[src/rtl/cordic_rr_scheduler.sv]
// Round-robin front end that shares one vectoring CORDIC unit between two
// requesters. A job is accepted in IDLE, run on the unit in RUN (bounded by
// TIMEOUT cycles), and its result is held in RESP until its owner takes it.
//
// Handshake rule for every port pair: a transfer happens on a rising clock
// edge where valid and ready are both 1. The producer keeps valid high and its
// payload stable until that edge, and never withdraws a pending item.
// req*_ready is decoded from state and the grant, so it may depend on the
// same-cycle valid. rsp*_valid does not depend on rsp*_ready.
module cordic_rr_scheduler #(
  // Maximum RUN cycles before the job is aborted. Legal range is 2..1023.
  parameter int TIMEOUT = 64
) (
  input  logic               clk,
  input  logic               rst,
  input  logic               req0_valid,
  output logic               req0_ready,
  input  logic signed [31:0] req0_x,
  input  logic signed [31:0] req0_y,
  input  logic               req1_valid,
  output logic               req1_ready,
  input  logic signed [31:0] req1_x,
  input  logic signed [31:0] req1_y,
  output logic               rsp0_valid,
  input  logic               rsp0_ready,
  output logic               rsp1_valid,
  input  logic               rsp1_ready,
  output logic signed [31:0] rsp_mag,
  output logic signed [31:0] rsp_angle,
  output logic               rsp_err,
  output logic signed [31:0] cu_data_1,
  output logic signed [31:0] cu_data_2,
  output logic               cu_en,
  input  logic signed [31:0] cu_o_data_1,
  input  logic signed [31:0] cu_angle,
  input  logic               cu_done,
  output logic               busy,
  output logic [1:0]         state_dbg
);

  localparam logic [1:0] S_IDLE = 2'd0;
  localparam logic [1:0] S_RUN  = 2'd1;
  localparam logic [1:0] S_RESP = 2'd2;

  // Counter value seen in the last allowed RUN cycle.
  localparam logic [9:0] CNT_LAST = 10'(TIMEOUT - 1);

  logic [1:0] state;
  logic       owner;
  logic       last_grant;
  logic [9:0] cnt;
  logic       grant;
  logic       hs0;
  logic       hs1;
  logic       accept;
  logic       timeout_hit;
  logic       rsp_taken;

  // On a tie the requester that was not served last wins; otherwise the
  // single valid requester wins.
  assign grant       = (req0_valid && req1_valid) ? ~last_grant : req1_valid;
  assign req0_ready  = (state == S_IDLE) && req0_valid && !grant;
  assign req1_ready  = (state == S_IDLE) && req1_valid && grant;
  assign hs0         = req0_valid && req0_ready;
  assign hs1         = req1_valid && req1_ready;
  assign accept      = hs0 || hs1;
  assign timeout_hit = (cnt == CNT_LAST);
  assign rsp_taken   = owner ? rsp1_ready : rsp0_ready;
  assign busy        = (state != S_IDLE);
  assign state_dbg   = state;

  // Control FSM: state, ownership, fairness memory, run counter, unit enable
  // and response valids.
  always_ff @(posedge clk or negedge rst) begin
    if (!rst) begin
      state      <= S_IDLE;
      owner      <= 1'b0;
      last_grant <= 1'b1;
      cnt        <= '0;
      cu_en      <= 1'b0;
      rsp0_valid <= 1'b0;
      rsp1_valid <= 1'b0;
    end else begin
      case (state)
        S_IDLE: begin
          if (accept) begin
            owner <= hs1;
            cnt   <= '0;
            cu_en <= 1'b1;
            state <= S_RUN;
          end
        end
        S_RUN: begin
          cnt <= cnt + 10'd1;
          // A done flag in the final allowed cycle still counts as success.
          if (cu_done || timeout_hit) begin
            cu_en      <= 1'b0;
            rsp0_valid <= !owner;
            rsp1_valid <= owner;
            state      <= S_RESP;
          end
        end
        S_RESP: begin
          if (rsp_taken) begin
            rsp0_valid <= 1'b0;
            rsp1_valid <= 1'b0;
            last_grant <= owner;
            state      <= S_IDLE;
          end
        end
        default: begin
          cu_en      <= 1'b0;
          rsp0_valid <= 1'b0;
          rsp1_valid <= 1'b0;
          state      <= S_IDLE;
        end
      endcase
    end
  end

  // Datapath: operand registers feed the unit directly, result registers feed
  // the shared response buses; each holds its value outside its load point.
  always_ff @(posedge clk or negedge rst) begin
    if (!rst) begin
      cu_data_1 <= '0;
      cu_data_2 <= '0;
      rsp_mag   <= '0;
      rsp_angle <= '0;
      rsp_err   <= 1'b0;
    end else begin
      if ((state == S_IDLE) && accept) begin
        cu_data_1 <= hs1 ? req1_x : req0_x;
        cu_data_2 <= hs1 ? req1_y : req0_y;
      end
      if (state == S_RUN) begin
        if (cu_done) begin
          rsp_mag   <= cu_o_data_1;
          rsp_angle <= cu_angle;
          rsp_err   <= 1'b0;
        end else if (timeout_hit) begin
          rsp_mag   <= '0;
          rsp_angle <= '0;
          rsp_err   <= 1'b1;
        end
      end
    end
  end

endmodule

[config.mk]
export PLATFORM = asap7
export DESIGN_NAME = cordic_rr_scheduler
export DESIGN_NICKNAME = d
export VERILOG_FILES = /design/src/rtl/cordic_rr_scheduler.sv
export SDC_FILE = /design/constraint.sdc
export NUM_CORES = 1
export LEC_CHECK = 0
export BUFFER_PORTS_ARGS = -buffer_cell BUFx2_ASAP7_75t_R
export CAP_MARGIN = 20
export CORE_UTILIZATION = 35
export CORNER = BC
export CTS_BUF_LIST = BUFx4_ASAP7_75t_R BUFx8_ASAP7_75t_R
export CTS_CLUSTER_DIAMETER = 5
export DETAILED_ROUTE_END_ITERATION = 8
export GPL_ROUTABILITY_DRIVEN = 0
export PLACE_DENSITY = 0.61
export SETUP_SLACK_MARGIN = 30.0
export SLEW_MARGIN = 20
export SYNTH_ARGS = -nofsm -noshare
export SYNTH_HDL_FRONTEND = slang
export SYNTH_SLANG_ARGS = --single-unit
[constraint.sdc]
# times in ps, capacitances in fF
create_clock -name clk -period 195 [get_ports clk]
set_input_delay 29.25 -clock clk [delete_from_list [all_inputs] [get_ports clk]]
set_output_delay 29.25 -clock clk [all_outputs]
set_load 5 [all_outputs]
Yosys cells after proc, flatten, opt, wreduce, memory -nomap -nowiden
Cells that the tools add are included.
{ "totals": {"inputBits": 199, "word_cells": 68, "register_bits": 146} }
{ "classes": {"eq_ne": 6, "muxes": 23, "reduce_logical": 23, "bitwise_logic": 3, "n_addsub": 1} }
{ "op_table": {"columns": ["operator", "n"], "rows": [
  ["$mux W32", 5],
  ["$pmux W10 S2", 1],
  ["$add A10 B1 Y10 const B", 1],
  ["$eq A10 B6 Y1 const B", 1],
  ["$mux W10", 1],
  ["$mux W1", 9],
  ["$pmux W1 S3", 3],
  ["$reduce_and A3 Y1", 3],
  ["$logic_and A1 B1 Y1", 8],
  ["$reduce_and A2 Y1", 4],
  ["$mux W2", 3],
  ["$ne A2 B2 Y1 const B", 3],
  ["$pmux W2 S3", 1],
  ["$reduce_bool A2 Y1", 3],
  ["$not A1 Y1", 3],
  ["$eq A2 B1 Y1 const B", 1],
  ["$eq A2 B2 Y1 const B", 1],
  ["$logic_not A1 Y1", 2],
  ["$logic_not A2 Y1", 1],
  ["$logic_or A1 B1 Y1", 2]
]} }

Longest topological paths before layout
Gate-level depths: netlist (run 1).
{ "depth": {"depth_word": 8, "mapped_depth": 7, "mapped_depth_nobuf": 4} }

Worst setup path before layout (run 1)
OpenSTA, ideal clock, no wires.
{ "synth_path": {"path_type": "register to register", "from": "register state[0], in the netlist state_dbg[0]", "to": "register cu_data_1[0]", "synth_period_minus_slack_ps": 185.4, "n_path_buf": 2, "arrival_time_ps": 179.4, "setup_slack_ps": 9.6, "t_required_ps": 189.1, "path_stages_with_launch": 6, "path_cell_list": "DFFASRHQNx1 AND2x2 OA211x2 BUFx3 BUFx3 AO222x2"} }
{ "synth_between": {"elab_chain_len": 6, "elab_cells_between_ends": 10, "cone_classes": "1 x mux; 9 x reduce/logical"} }
{ "synth_rtl": {"columns": ["element", "line_no", "rtl"], "rows": [
  ["from (decl)", "48", "logic [1:0] state;"],
  ["from (signal assigned)", "76", "state <= S_IDLE;"],
  ["from (signal assigned)", "90", "state <= S_RUN;"],
  ["from (signal assigned)", "100", "state <= S_RESP;"],
  ["$logic_not A2 Y1 *", "62, 63, 131", null],
  ["$logic_and A1 B1 Y1, on equally long branches (2 in a row)", "62, 63", null],
  ["$logic_and A1 B1 Y1, on equally long branches", "64, 65", null],
  ["$logic_or A1 B1 Y1", "66", "assign accept = hs0 || hs1;"],
  ["$logic_and A1 B1 Y1", "131", "if ((state == S_IDLE) && accept) begin"],
  ["to (signal assigned)", "132", "cu_data_1 <= hs1 ? req1_x : req0_x;"],
  ["to (decl)", "31", "output logic signed [31:0] cu_data_1,"]
]} }
Mark *: on every way between the ends. The rest lies on a longest branch, timed or not.
A chain may end at the register's enable or synchronous reset.

Final worst setup path (run 1)
{ "layout_path": {"from": "register state[0], in the netlist state_dbg[0]", "to": "output req0_ready"} }
{ "layout_between": {"elab_chain_len": 3} }
{ "layout_rtl": {"columns": ["element", "line_no", "rtl"], "rows": [
  ["$logic_not A2 Y1", "62", "assign req0_ready = (state == S_IDLE) && req0_valid && !grant;"],
  ["$logic_and A1 B1 Y1 (2 in a row)", "62", null],
  ["to (decl)", "17", "output logic req0_ready,"]
]} }
Every way passes these cells.

==> flow_metrics.env, run 1 <==
export IMPL_status="finished, violations left"
export IMPL_failed_checks="setup timing"
export IMPL_maxCapViolations=0
export IMPL_syn_avg_cell_area_um2=0.172
export IMPL_via_per_inst=6.41
export IMPL_ys_warn_count=1
export IMPL_finalHoldViolCount=0
export IMPL_die_w_um=18.1
export IMPL_slew_headroom_pct=62.8
export IMPL_criticalPathCategory="flip-flop to output port"
export IMPL_crit_chain="AND2x4 > NAND2x2 > AOI21x1 > BUFx6f > BUFx6f"
export IMPL_grt_pass1_vias=9129
export IMPL_initial_core_util_pct=35.5
export IMPL_grt_pass1_wl_mm=4.64
export IMPL_grt_overflow_total=0
export IMPL_grt_usage_pct=11.2
export IMPL_p_switching_mw=2.90
export IMPL_fmax_mhz=4780
export IMPL_tritoncts="done"
export IMPL_die_height_um=18.1
export IMPL_clock_skew_ps=5.20
export IMPL_cts_root_buf="BUFx4"
export IMPL_fp_dieArea_um2=328
export IMPL_setup_tns_ps=-254
export IMPL_diodes=0
export IMPL_num_rows=59
export IMPL_grt_max_degree=61
export IMPL_p_per_area_nw_per_um2=42000
export IMPL_cts_buffers=17
export IMPL_clock_latency_ps=60
export IMPL_cts_buffer_depth=2
export IMPL_required_ps=166
export IMPL_drt_wl_total_mm=3.39
export IMPL_fin_crit_sh_pct=107
export IMPL_ir_drop_v=0.0190
export IMPL_syn_cell_area_um2=90.8
export IMPL_cp_common_cell="BUFx6f"
export IMPL_drt_wirelength_per_cell_um=2.12
export IMPL_p_int_mw=4.26
export IMPL_seq_area_frac_synth_pct=61.0
export IMPL_synth_area_leaders="DFFASRHQNx1 (61%), AO222x2 (12%), AO32x1 (8.2%), INVx1 (6.8%), BUFx2 (2.7%)"
export IMPL_synth_cell_types=28
export IMPL_cts_sinks=146
export IMPL_path_clk_slew_ps=17
export IMPL_portBuffers=335
export IMPL_synth_seq_cells=146
export IMPL_max_stage_delay_ps=46
export IMPL_hold_class="primary input to flip-flop"
export IMPL_layout_common_cells="BUFx2 (639), DFFASRHQNx1 (146), TIEHIx1 (146)"
export IMPL_combPwrFrac_pct=58.5
export IMPL_htreeDepth=4
export IMPL_cellLeakagePower_nw=85.1
export IMPL_fin_ws_ps=-14.1
export IMPL_vias=10241
export IMPL_synth_top_area_share_pct=61.0
export IMPL_worst_pin_slew_ps=119
export IMPL_cp_arrival_ps=180
export IMPL_drive_gt1_share_pct=63.4
export IMPL_ant_nets=0
export IMPL_switching_share_pct=40.5
export IMPL_boundaryPins=336
export IMPL_layout_nets=1665
export IMPL_dp_hpwl_mm=2.01
export IMPL_critPathMaxFanout=4
export IMPL_critical_path_top_delay_family="flip-flops"
export IMPL_crit_slowest_cell="DFFASRHQNx1"
export IMPL_area_growth_pct=87.9
export IMPL_drcViolationCount=0
export IMPL_post_place_ws_ps=9.01
export IMPL_slew_violations=0
export IMPL_grt_setup_unrepaired="yes"
export IMPL_power_frac_seq_pct=28.0
export IMPL_synth_top_area_cell="DFFASRHQNx1"
export IMPL_initialDrtViolationCount=308
export IMPL_syn_inst=528
export IMPL_clkPwrFrac_pct=13.6
export IMPL_fin_crit_ps=209
export IMPL_coreArea_um2=255
export IMPL_cp_start_kind="flip-flop"
export IMPL_setup_viol=54
export IMPL_final_common_cell="BUFx2"
export IMPL_crit_buf_inv=2
export IMPL_firstDrtPassIters=4
export IMPL_worst_setup_path_end_kind="output port"
==> routing by layer <==
layer | up-vias | global-route usage (%) | wire length (um)
M3 | 936 | 23.0 | 1740
M6 | 2 | 0 | 0
M5 | 2 | 5.84 | 297
M2 | 5343 | 23.2 | 972
M1 | 3650 | - | -
M7 | - | 0 | 0
M4 | 308 | 3.13 | 378
==> state kept, by name, summed over array words and instances, names as in the netlist <==
name / count
cu_en: 1
rsp_mag: 32
rsp_err: 1
state_dbg: 2
cnt: 10
rsp_angle: 32
last_grant: 1
rsp0_valid: 1
cu_data_2: 32
owner: 1
rsp1_valid: 1
cu_data_1: 32
==> timing repair <==
item | CTS | global route
pin swaps | 36 | 14
hold buffers | 241 | 148
gates resized for setup | 96 | 99
endpoints found under the hold margin | 147 | 66
cloned | 20 | 1
endpoints found under the setup margin | 141 | 227
setup buffers | 37 | 9
==> worst reg2reg max path, stage by stage (launching register included) <==
cell         delay, ps
DFFASRHQNx1         46
AND2x4              21
OA211x2             32
BUFx6f              16
BUFx12f             14
BUFx6f              22
BUFx12f             12
AO222x2             33
==> cells in the mapped netlist <==
| library cell | n |
|---|---|
| AND2x2 | 7 |
| AND3x1 | 7 |
| AND4x1 | 1 |
| AND5x2 | 1 |
| AO21x1 | 9 |
| AO221x1 | 1 |
| AO222x2 | 64 |
| AO32x1 | 64 |
| AOI21x1 | 4 |
| BUFx2 | 33 |
| BUFx3 | 5 |
| BUFx4f | 1 |
| BUFx6f | 4 |
| DFFASRHQNx1 | 146 |
| INVx1 | 142 |
| INVx2 | 1 |
| NAND2x1 | 5 |
| NOR2x1 | 5 |
| OA211x2 | 3 |
| OA21x2 | 2 |
| OAI21x1 | 5 |
| OAI22x1 | 2 |
| OR2x2 | 2 |
| OR3x1 | 5 |
| OR4x1 | 4 |
| OR5x1 | 2 |
| TIEHIx1 | 1 |
| XOR2x2 | 2 |
==> kinds of logic (layout without fill, tap and decap cells) <==
logic type	Yosys count	in the layout	synth area share [%]
buffers and inverters	186	992	10.8
AOI/OAI and AO/OA	154	154	23.7
DFF	146	146	61.0
and+or+nand+nor	39	39	4.13
xor gates and xnor gates	2	2	0.353
other	1	146	0.0482
==> through the flow <==
step                utilization, %  cells  hold slack, ps  cell area [um^2]  power, mW
finish                        66.8   1597            2.53               171       7.16
floorplan                        -    673            3.46              97.9       4.44
detailed placement            49.0   1109            34.6               125       5.35
global route                  66.8   1597           0.887               171       7.34
global placement              49.0   1109            34.0               125       5.34
CTS                           61.5   1439           -15.0               157       6.86
==> final cells by class <==
class | count | area, um^2
multi-input cells | 195 | 25.8
tie cells | 146 | 6.39
repair buffers | 817 | 67.7
clock inverters | 14 | 2.49
fillers | 1206 | 84.9
flip-flops and latches | 146 | 55.3
well taps | 118 | 3.44
clock buffers | 18 | 3.00
inverters | 143 | 6.37
==> power groups by stage <==
stage / Clock, mW / Combinational [mW] / Sequential [mW]
detailed placement: 0 / 3.32 / 2.03
finish: 0.970 / 4.18 / 2.00
global route: 1.01 / 4.31 / 2.02
CTS: 0.981 / 3.88 / 2.00
global placement: 0 / 3.31 / 2.03
floorplan: 0 / 2.42 / 2.02
==> worst paths after layout <==
check / start / to / slack, ps / cells past startpoint
worst min-delay path: rsp1_ready / last_grant / 3 / 5
worst min register to register: owner / rsp1_valid / 44 / 1
max in group asynchronous: rst / cu_data_2[16] / 139 / 4
worst max-delay path: state_dbg[0] / req0_ready / -14 / 5
worst max register to register: state_dbg[0] / cu_data_2[23] / -10 / 7
min in group asynchronous: rst / rsp_angle[30] / 8 / 4
Power figures use the tool's default switching activity.
==> run 2: changes to the inputs <==
--- a/config.mk
+++ b/config.mk
@@ -5,6 +5,7 @@
 export SDC_FILE = /design/constraint.sdc
 export NUM_CORES = 1
 export LEC_CHECK = 0
+export ABC_CLOCK_PERIOD_IN_PS = 175
 export BUFFER_PORTS_ARGS = -buffer_cell BUFx2_ASAP7_75t_R
 export CAP_MARGIN = 20
 export CORE_UTILIZATION = 35
@@ -13,7 +14,7 @@
 export CTS_CLUSTER_DIAMETER = 5
 export DETAILED_ROUTE_END_ITERATION = 8
 export GPL_ROUTABILITY_DRIVEN = 0
-export PLACE_DENSITY = 0.61
+export PLACE_DENSITY = 0.64
 export SETUP_SLACK_MARGIN = 30.0
 export SLEW_MARGIN = 20
 export SYNTH_ARGS = -nofsm -noshare
==> constraint.sdc (replaced) <==
# times in ps, capacitances in fF
create_clock -name clk -period 175 [get_ports clk]
set_input_delay 26.25 -clock clk [delete_from_list [all_inputs] [get_ports clk]]
set_output_delay 26.25 -clock clk [all_outputs]
set_load 5 [all_outputs]
==> flow_metrics.env, run 2 (synthesis results as in run 1) <==
export IMPL_status="finished, violations left"
export IMPL_failed_checks="setup timing"
export IMPL_multiInputGateArea_um2=25.8
export IMPL_holdWs_ps=3.93
export IMPL_total_power_mw=9.12
export IMPL_ff2ff_path_depth=10
export IMPL_p_per_area_nw_per_um2=50200
export IMPL_grt_max_degree=46
export IMPL_cts_root_buf="BUFx4"
export IMPL_slew_headroom_pct=68.3
export IMPL_vias=10978
export IMPL_grt_pass1_wl_mm=4.90
export IMPL_final_common_cell="BUFx2"
export IMPL_maxCapViolations=0
export IMPL_dp_hpwl_mm=2.06
export IMPL_grt_usage_pct=11.8
export IMPL_layout_nets=1760
export IMPL_hp_start="cu_angle[30]"
export IMPL_hold_path_cell_count=4
export IMPL_clkPwrFrac_pct=12.1
export IMPL_fillers=1044
export IMPL_cp_start_kind="flip-flop"
export IMPL_grt_setup_unrepaired="yes"
export IMPL_placed_cell_area_um2=126
export IMPL_grt_pass1_vias=9456
export IMPL_portBuffers=335
export IMPL_drcViolationCount=0
export IMPL_worst_setup_path_end_kind="output port"
export IMPL_cts_buffer_depth=2
export IMPL_p_switching_mw=3.50
export IMPL_criticalPathCategory="flip-flop to output port"
export IMPL_power_frac_seq_pct=24.6
export IMPL_boundaryPins=336
export IMPL_path_clk_slew_ps=17
export IMPL_via_per_inst=6.49
export IMPL_area_growth_pct=100
export IMPL_worst_pin_slew_ps=102
export IMPL_hold_class="primary input to flip-flop"
export IMPL_num_rows=59
export IMPL_setup_tns_ps=-2771
export IMPL_slew_violations=0
export IMPL_cts_sinks=146
export IMPL_fin_crit_sh_pct=118
export IMPL_reg2reg_setup_slack_ps=-26
export IMPL_die_height_um=18.1
export IMPL_fp_dieArea_um2=328
export IMPL_tritoncts="done"
export IMPL_drt_wirelength_per_cell_um=2.29
export IMPL_min_to="rsp_angle[30]"
export IMPL_firstDrtPassIters=4
export IMPL_initial_core_util_pct=35.5
export IMPL_grt_overflow_total=0
export IMPL_r2r_end="rsp_mag[21]"
export IMPL_layout_common_cells="BUFx2 (591), BUFx3 (229), DFFASRHQNx1 (146), TIEHIx1 (146), INVx1 (138)"
export IMPL_initialDrtViolationCount=349
export IMPL_fmax_mhz=4850
export IMPL_post_place_ws_ps=-0.478
export IMPL_diodes=0
export IMPL_setup_viol=148
export IMPL_drive_gt1_share_pct=65.4
export IMPL_fin_crit_ps=206
export IMPL_required_ps=149
export IMPL_regArea_um2=55.3
export IMPL_combPwrFrac_pct=63.3
export IMPL_die_w_um=18.1
export IMPL_ant_nets=0
export IMPL_cts_buffers=17
export IMPL_ir_drop_v=0.0220
export IMPL_drt_wl_total_mm=3.87
export IMPL_fin_ws_ps=-31.1
export IMPL_design_area_um2=182
export IMPL_cp_arrival_ps=180
export IMPL_cellLeakagePower_nw=95.1
export IMPL_htreeDepth=4
export IMPL_switching_share_pct=38.4
export IMPL_coreArea_um2=255
export IMPL_critPathMaxFanout=3
export IMPL_p_int_mw=5.62
export IMPL_finalHoldViolCount=0
export IMPL_timing_rr_start="state_dbg[0]"
export IMPL_clock_latency_ps=59
export IMPL_clock_skew_ps=4.34
==> run 2: cell types whose count changed in the layout (fill, tap and decap cells not counted), moves of 2 or more <==
| cell | before | now |
|---|---|---|
| BUFx12f | 12 | 25 |
| BUFx4f | 5 | 0 |
| BUFx2 | 639 | 591 |
| NAND2x2 | 2 | 0 |
| BUFx3 | 114 | 229 |
| BUFx8 | 16 | 19 |
| NAND2x1 | 3 | 5 |
| CKINVDCx6p67 | 3 | 0 |
| BUFx24 | 2 | 0 |
| BUFx6f | 45 | 65 |
==> run 2: what timing repair did <==
action                                 4_1_cts  5_1_grt
cloned                                      29        7
setup buffers                               62       42
gates resized for setup                    271       22
setup endpoints to repair                  283      283
endpoints found under the hold margin      159       73
pin swaps                                   66       28
hold buffers                               252      141
==> run 2: worst max-delay path by stage <==
stage / to / cells past startpoint / slack, ps / startpoint
6_report: req1_ready / 4 / -31 / state_dbg[0]
2_1_floorplan: rsp_angle[0] / 6 / -5 / cnt[7]
5_1_grt: req1_ready / 4 / -38 / state_dbg[0]
3_3_place_gp: cnt[8] / 5 / -0.3 / cnt[0]
3_5_place_dp: cnt[8] / 5 / -0.5 / cnt[0]
4_1_cts: req1_ready / 4 / -34 / state_dbg[1]
==> run 2: power by group through the flow <==
stage	sequential [mW]	combinational, mW	clock, mW
floorplan	2.25	2.71	0
global placement	2.25	3.70	0
detailed placement	2.26	3.71	0
CTS	2.23	5.15	1.11
global route	2.26	5.89	1.14
finish	2.24	5.77	1.11
==> run 2: routing by layer <==
| metal | share of wire [%] | routed length (um) | vias up | global-route usage (%) |
|---|---|---|---|---|
| M2 | 28 | 1080 | 5660 | 24.4 |
| M3 | 52 | 2020 | 1144 | 24.9 |
| M1 | - | - | 3842 | - |
| M5 | 8.0 | 308 | 2 | 5.57 |
| M6 | 0 | 0 | 2 | 0 |
| M7 | 0.078 | 3 | - | 0 |
| M4 | 12 | 455 | 328 | 3.23 |
==> run 2: worst max-delay path, cell delays in order, from the launching register on <==
cell and delay [ps]:
DFFASRHQNx1 45, AND2x4 20, OA211x2 28, BUFx6f 14
BUFx6f 13
==> run 2: layout make-up <==
cell class	count	area share, %
Tie cell	146	3.52
Tap cell	118	1.89
Clock inverter	12	0.851
Clock buffer	20	1.89
Sequential cell	146	30.5
Inverter	143	3.53
Multi-Input combinational cell	196	14.2
Timing Repair Buffer	911	43.6
==> run 2: metrics by stage <==
stage | util (%) | cells
floorplan | - | 673
global placement | 49.4 | 1127
detailed placement | 49.4 | 1127
CTS | 64.9 | 1502
global route | 71.1 | 1692
finish | 71.1 | 1692
==> run 3: changes to the inputs <==
--- a/config.mk
+++ b/config.mk
@@ -8,13 +8,13 @@
 export ABC_CLOCK_PERIOD_IN_PS = 175
 export BUFFER_PORTS_ARGS = -buffer_cell BUFx2_ASAP7_75t_R
 export CAP_MARGIN = 20
-export CORE_UTILIZATION = 35
+export CORE_UTILIZATION = 41
 export CORNER = BC
 export CTS_BUF_LIST = BUFx4_ASAP7_75t_R BUFx8_ASAP7_75t_R
 export CTS_CLUSTER_DIAMETER = 5
 export DETAILED_ROUTE_END_ITERATION = 8
 export GPL_ROUTABILITY_DRIVEN = 0
-export PLACE_DENSITY = 0.64
+export PLACE_DENSITY = 0.72
 export SETUP_SLACK_MARGIN = 30.0
 export SLEW_MARGIN = 20
 export SYNTH_ARGS = -nofsm -noshare
==> flow_metrics.env, run 3 (synthesis results as in run 1) <==
export IMPL_status="finished, violations left"
export IMPL_failed_checks="setup timing"
export IMPL_clkPwrFrac_pct=12.0
export IMPL_worst_setup_path_end_kind="output port"
export IMPL_combPwrFrac_pct=62.0
export IMPL_htreeDepth=4
export IMPL_grt_setup_unrepaired="yes"
export IMPL_coreArea_um2=217
export IMPL_required_ps=149
export IMPL_grt_pass1_vias=9254
export IMPL_cts_buffers=17
export IMPL_p_switching_mw=3.42
export IMPL_fin_ws_ps=-33.1
export IMPL_cts_root_buf="BUFx4"
export IMPL_cts_buffer_depth=2
export IMPL_clock_latency_ps=58
export IMPL_cp_start_kind="flip-flop"
export IMPL_final_common_cell="BUFx2"
export IMPL_hold_class="primary input to async pin"
export IMPL_critPathMaxFanout=3
export IMPL_fin_crit_sh_pct=119
export IMPL_tritoncts="done"
export IMPL_drive_gt1_share_pct=64.3
export IMPL_maxCapViolations=0
export IMPL_grt_max_degree=50
export IMPL_finalHoldViolCount=0
export IMPL_cts_sinks=146
export IMPL_grt_usage_pct=13.2
export IMPL_layout_common_cells="BUFx2 (589), BUFx3 (209), DFFASRHQNx1 (146), TIEHIx1 (146), INVx1 (139)"
export IMPL_layout_nets=1711
export IMPL_cp_arrival_ps=182
export IMPL_die_w_um=16.9
export IMPL_grt_overflow_total=0
export IMPL_design_area_um2=175
export IMPL_diodes=0
export IMPL_drcViolationCount=0
export IMPL_fp_dieArea_um2=285
export IMPL_vias=10795
export IMPL_portBuffers=335
export IMPL_placed_cell_area_um2=126
export IMPL_slew_violations=0
export IMPL_dp_cells=1113
export IMPL_area_growth_pct=92.4
export IMPL_drt_wl_total_mm=3.87
export IMPL_clock_skew_ps=3.92
export IMPL_finish_utilization_pct=80.7
export IMPL_ant_nets=0
export IMPL_boundaryPins=336
export IMPL_worst_pin_slew_ps=106
export IMPL_cellLeakagePower_nw=88.3
export IMPL_total_power_mw=8.68
export IMPL_ir_drop_v=0.0168
export IMPL_final_cells=1632
export IMPL_fin_crit_ps=208
export IMPL_power_frac_seq_pct=26.0
export IMPL_via_per_inst=6.61
export IMPL_setup_viol=149
export IMPL_num_rows=54
export IMPL_initialDrtViolationCount=326
export IMPL_p_int_mw=5.26
export IMPL_slew_headroom_pct=66.8
export IMPL_path_clk_slew_ps=14
export IMPL_initial_core_util_pct=41.9
export IMPL_die_height_um=16.9
export IMPL_firstDrtPassIters=5
export IMPL_setup_tns_ps=-2583
export IMPL_p_per_area_nw_per_um2=49700
export IMPL_grt_pass1_wl_mm=4.73
export IMPL_criticalPathCategory="flip-flop to output port"
export IMPL_fmax_mhz=4800
export IMPL_dp_hpwl_mm=1.89
export IMPL_switching_share_pct=39.4
export IMPL_drt_wirelength_per_cell_um=2.37
## run 3: cell types whose count changed in the layout (fill, tap and decap cells not counted), sizes merged
| cell | before | now |
|---|---|---|
| BUF | 931 | 880 |
| CKINVDC | 2 | 3 |
## run 3: cell type report
cell class	instances	area [um^2]
timing repair buffer	862	72.5
sequential	146	55.3
fill	768	41.9
multi-input combinational	196	25.9
inverter	143	6.40
tie	146	6.39
tap	108	3.15
clock buffer	18	3.08
clock inverter	13	1.84
## run 3: path summary, 6_finish.rpt
kind,startpoint,endpoint,slack (ps),cells after the start
max,state_dbg[0],req1_ready,-33,4
min,rst,last_grant,6,4
max reg2reg,state_dbg[0],cnt[8],-30,9
min reg2reg,owner,rsp1_valid,42,1
max in group asynchronous,rst,cu_data_1[11],107,5
min in group clk,cu_angle[30],rsp_angle[30],6,4
## run 3: what timing repair did
action | in CTS | in global routing
cloned | 22 | 2
hold buffers | 242 | 150
setup buffers | 42 | 30
pin swaps | 41 | 73
endpoints found under the hold margin | 161 | 69
gates resized for setup | 192 | 53
endpoints found under the setup margin | 281 | 283
## run 3: worst max-delay path: stages, from the launching register on
cell         delay [ps]
DFFASRHQNx1          46
AND2x4               21
OA211x2              29
BUFx6f               14
BUFx6f               13
## run 3: power by group through the flow
stage	sequential, mW	combinational, mW	clock, mW
after floorplan	2.25	2.71	0
after global placement	2.25	3.70	0
after detailed placement	2.26	3.71	0
after CTS	2.23	4.82	1.04
after global routing	2.28	5.49	1.08
final	2.26	5.38	1.04
## run 3: per-layer routing
| metal | routed length, um | vias to the layer above | global-route usage [%] | share of wire [%] |
|---|---|---|---|---|
| M5 | 323 | 2 | 7.50 | 8.3 |
| M1 | - | 3743 | - | - |
| M4 | 502 | 302 | 3.52 | 13 |
| M7 | 0 | - | 0 | 0 |
| M2 | 1010 | 5574 | 26.8 | 26 |
| M6 | 0 | 2 | 0 | 0 |
| M3 | 2040 | 1172 | 27.0 | 53 |
## run 3: stage by stage
stage / worst slack (ps) / hold WS [ps]
after floorplan: -5.31 / 0.458
after global placement: 0.718 / 39.7
after detailed placement: -0.0232 / 39.2
after CTS: -32.8 / -16.5
after global routing: -41.2 / 2.33
final: -33.1 / 5.84
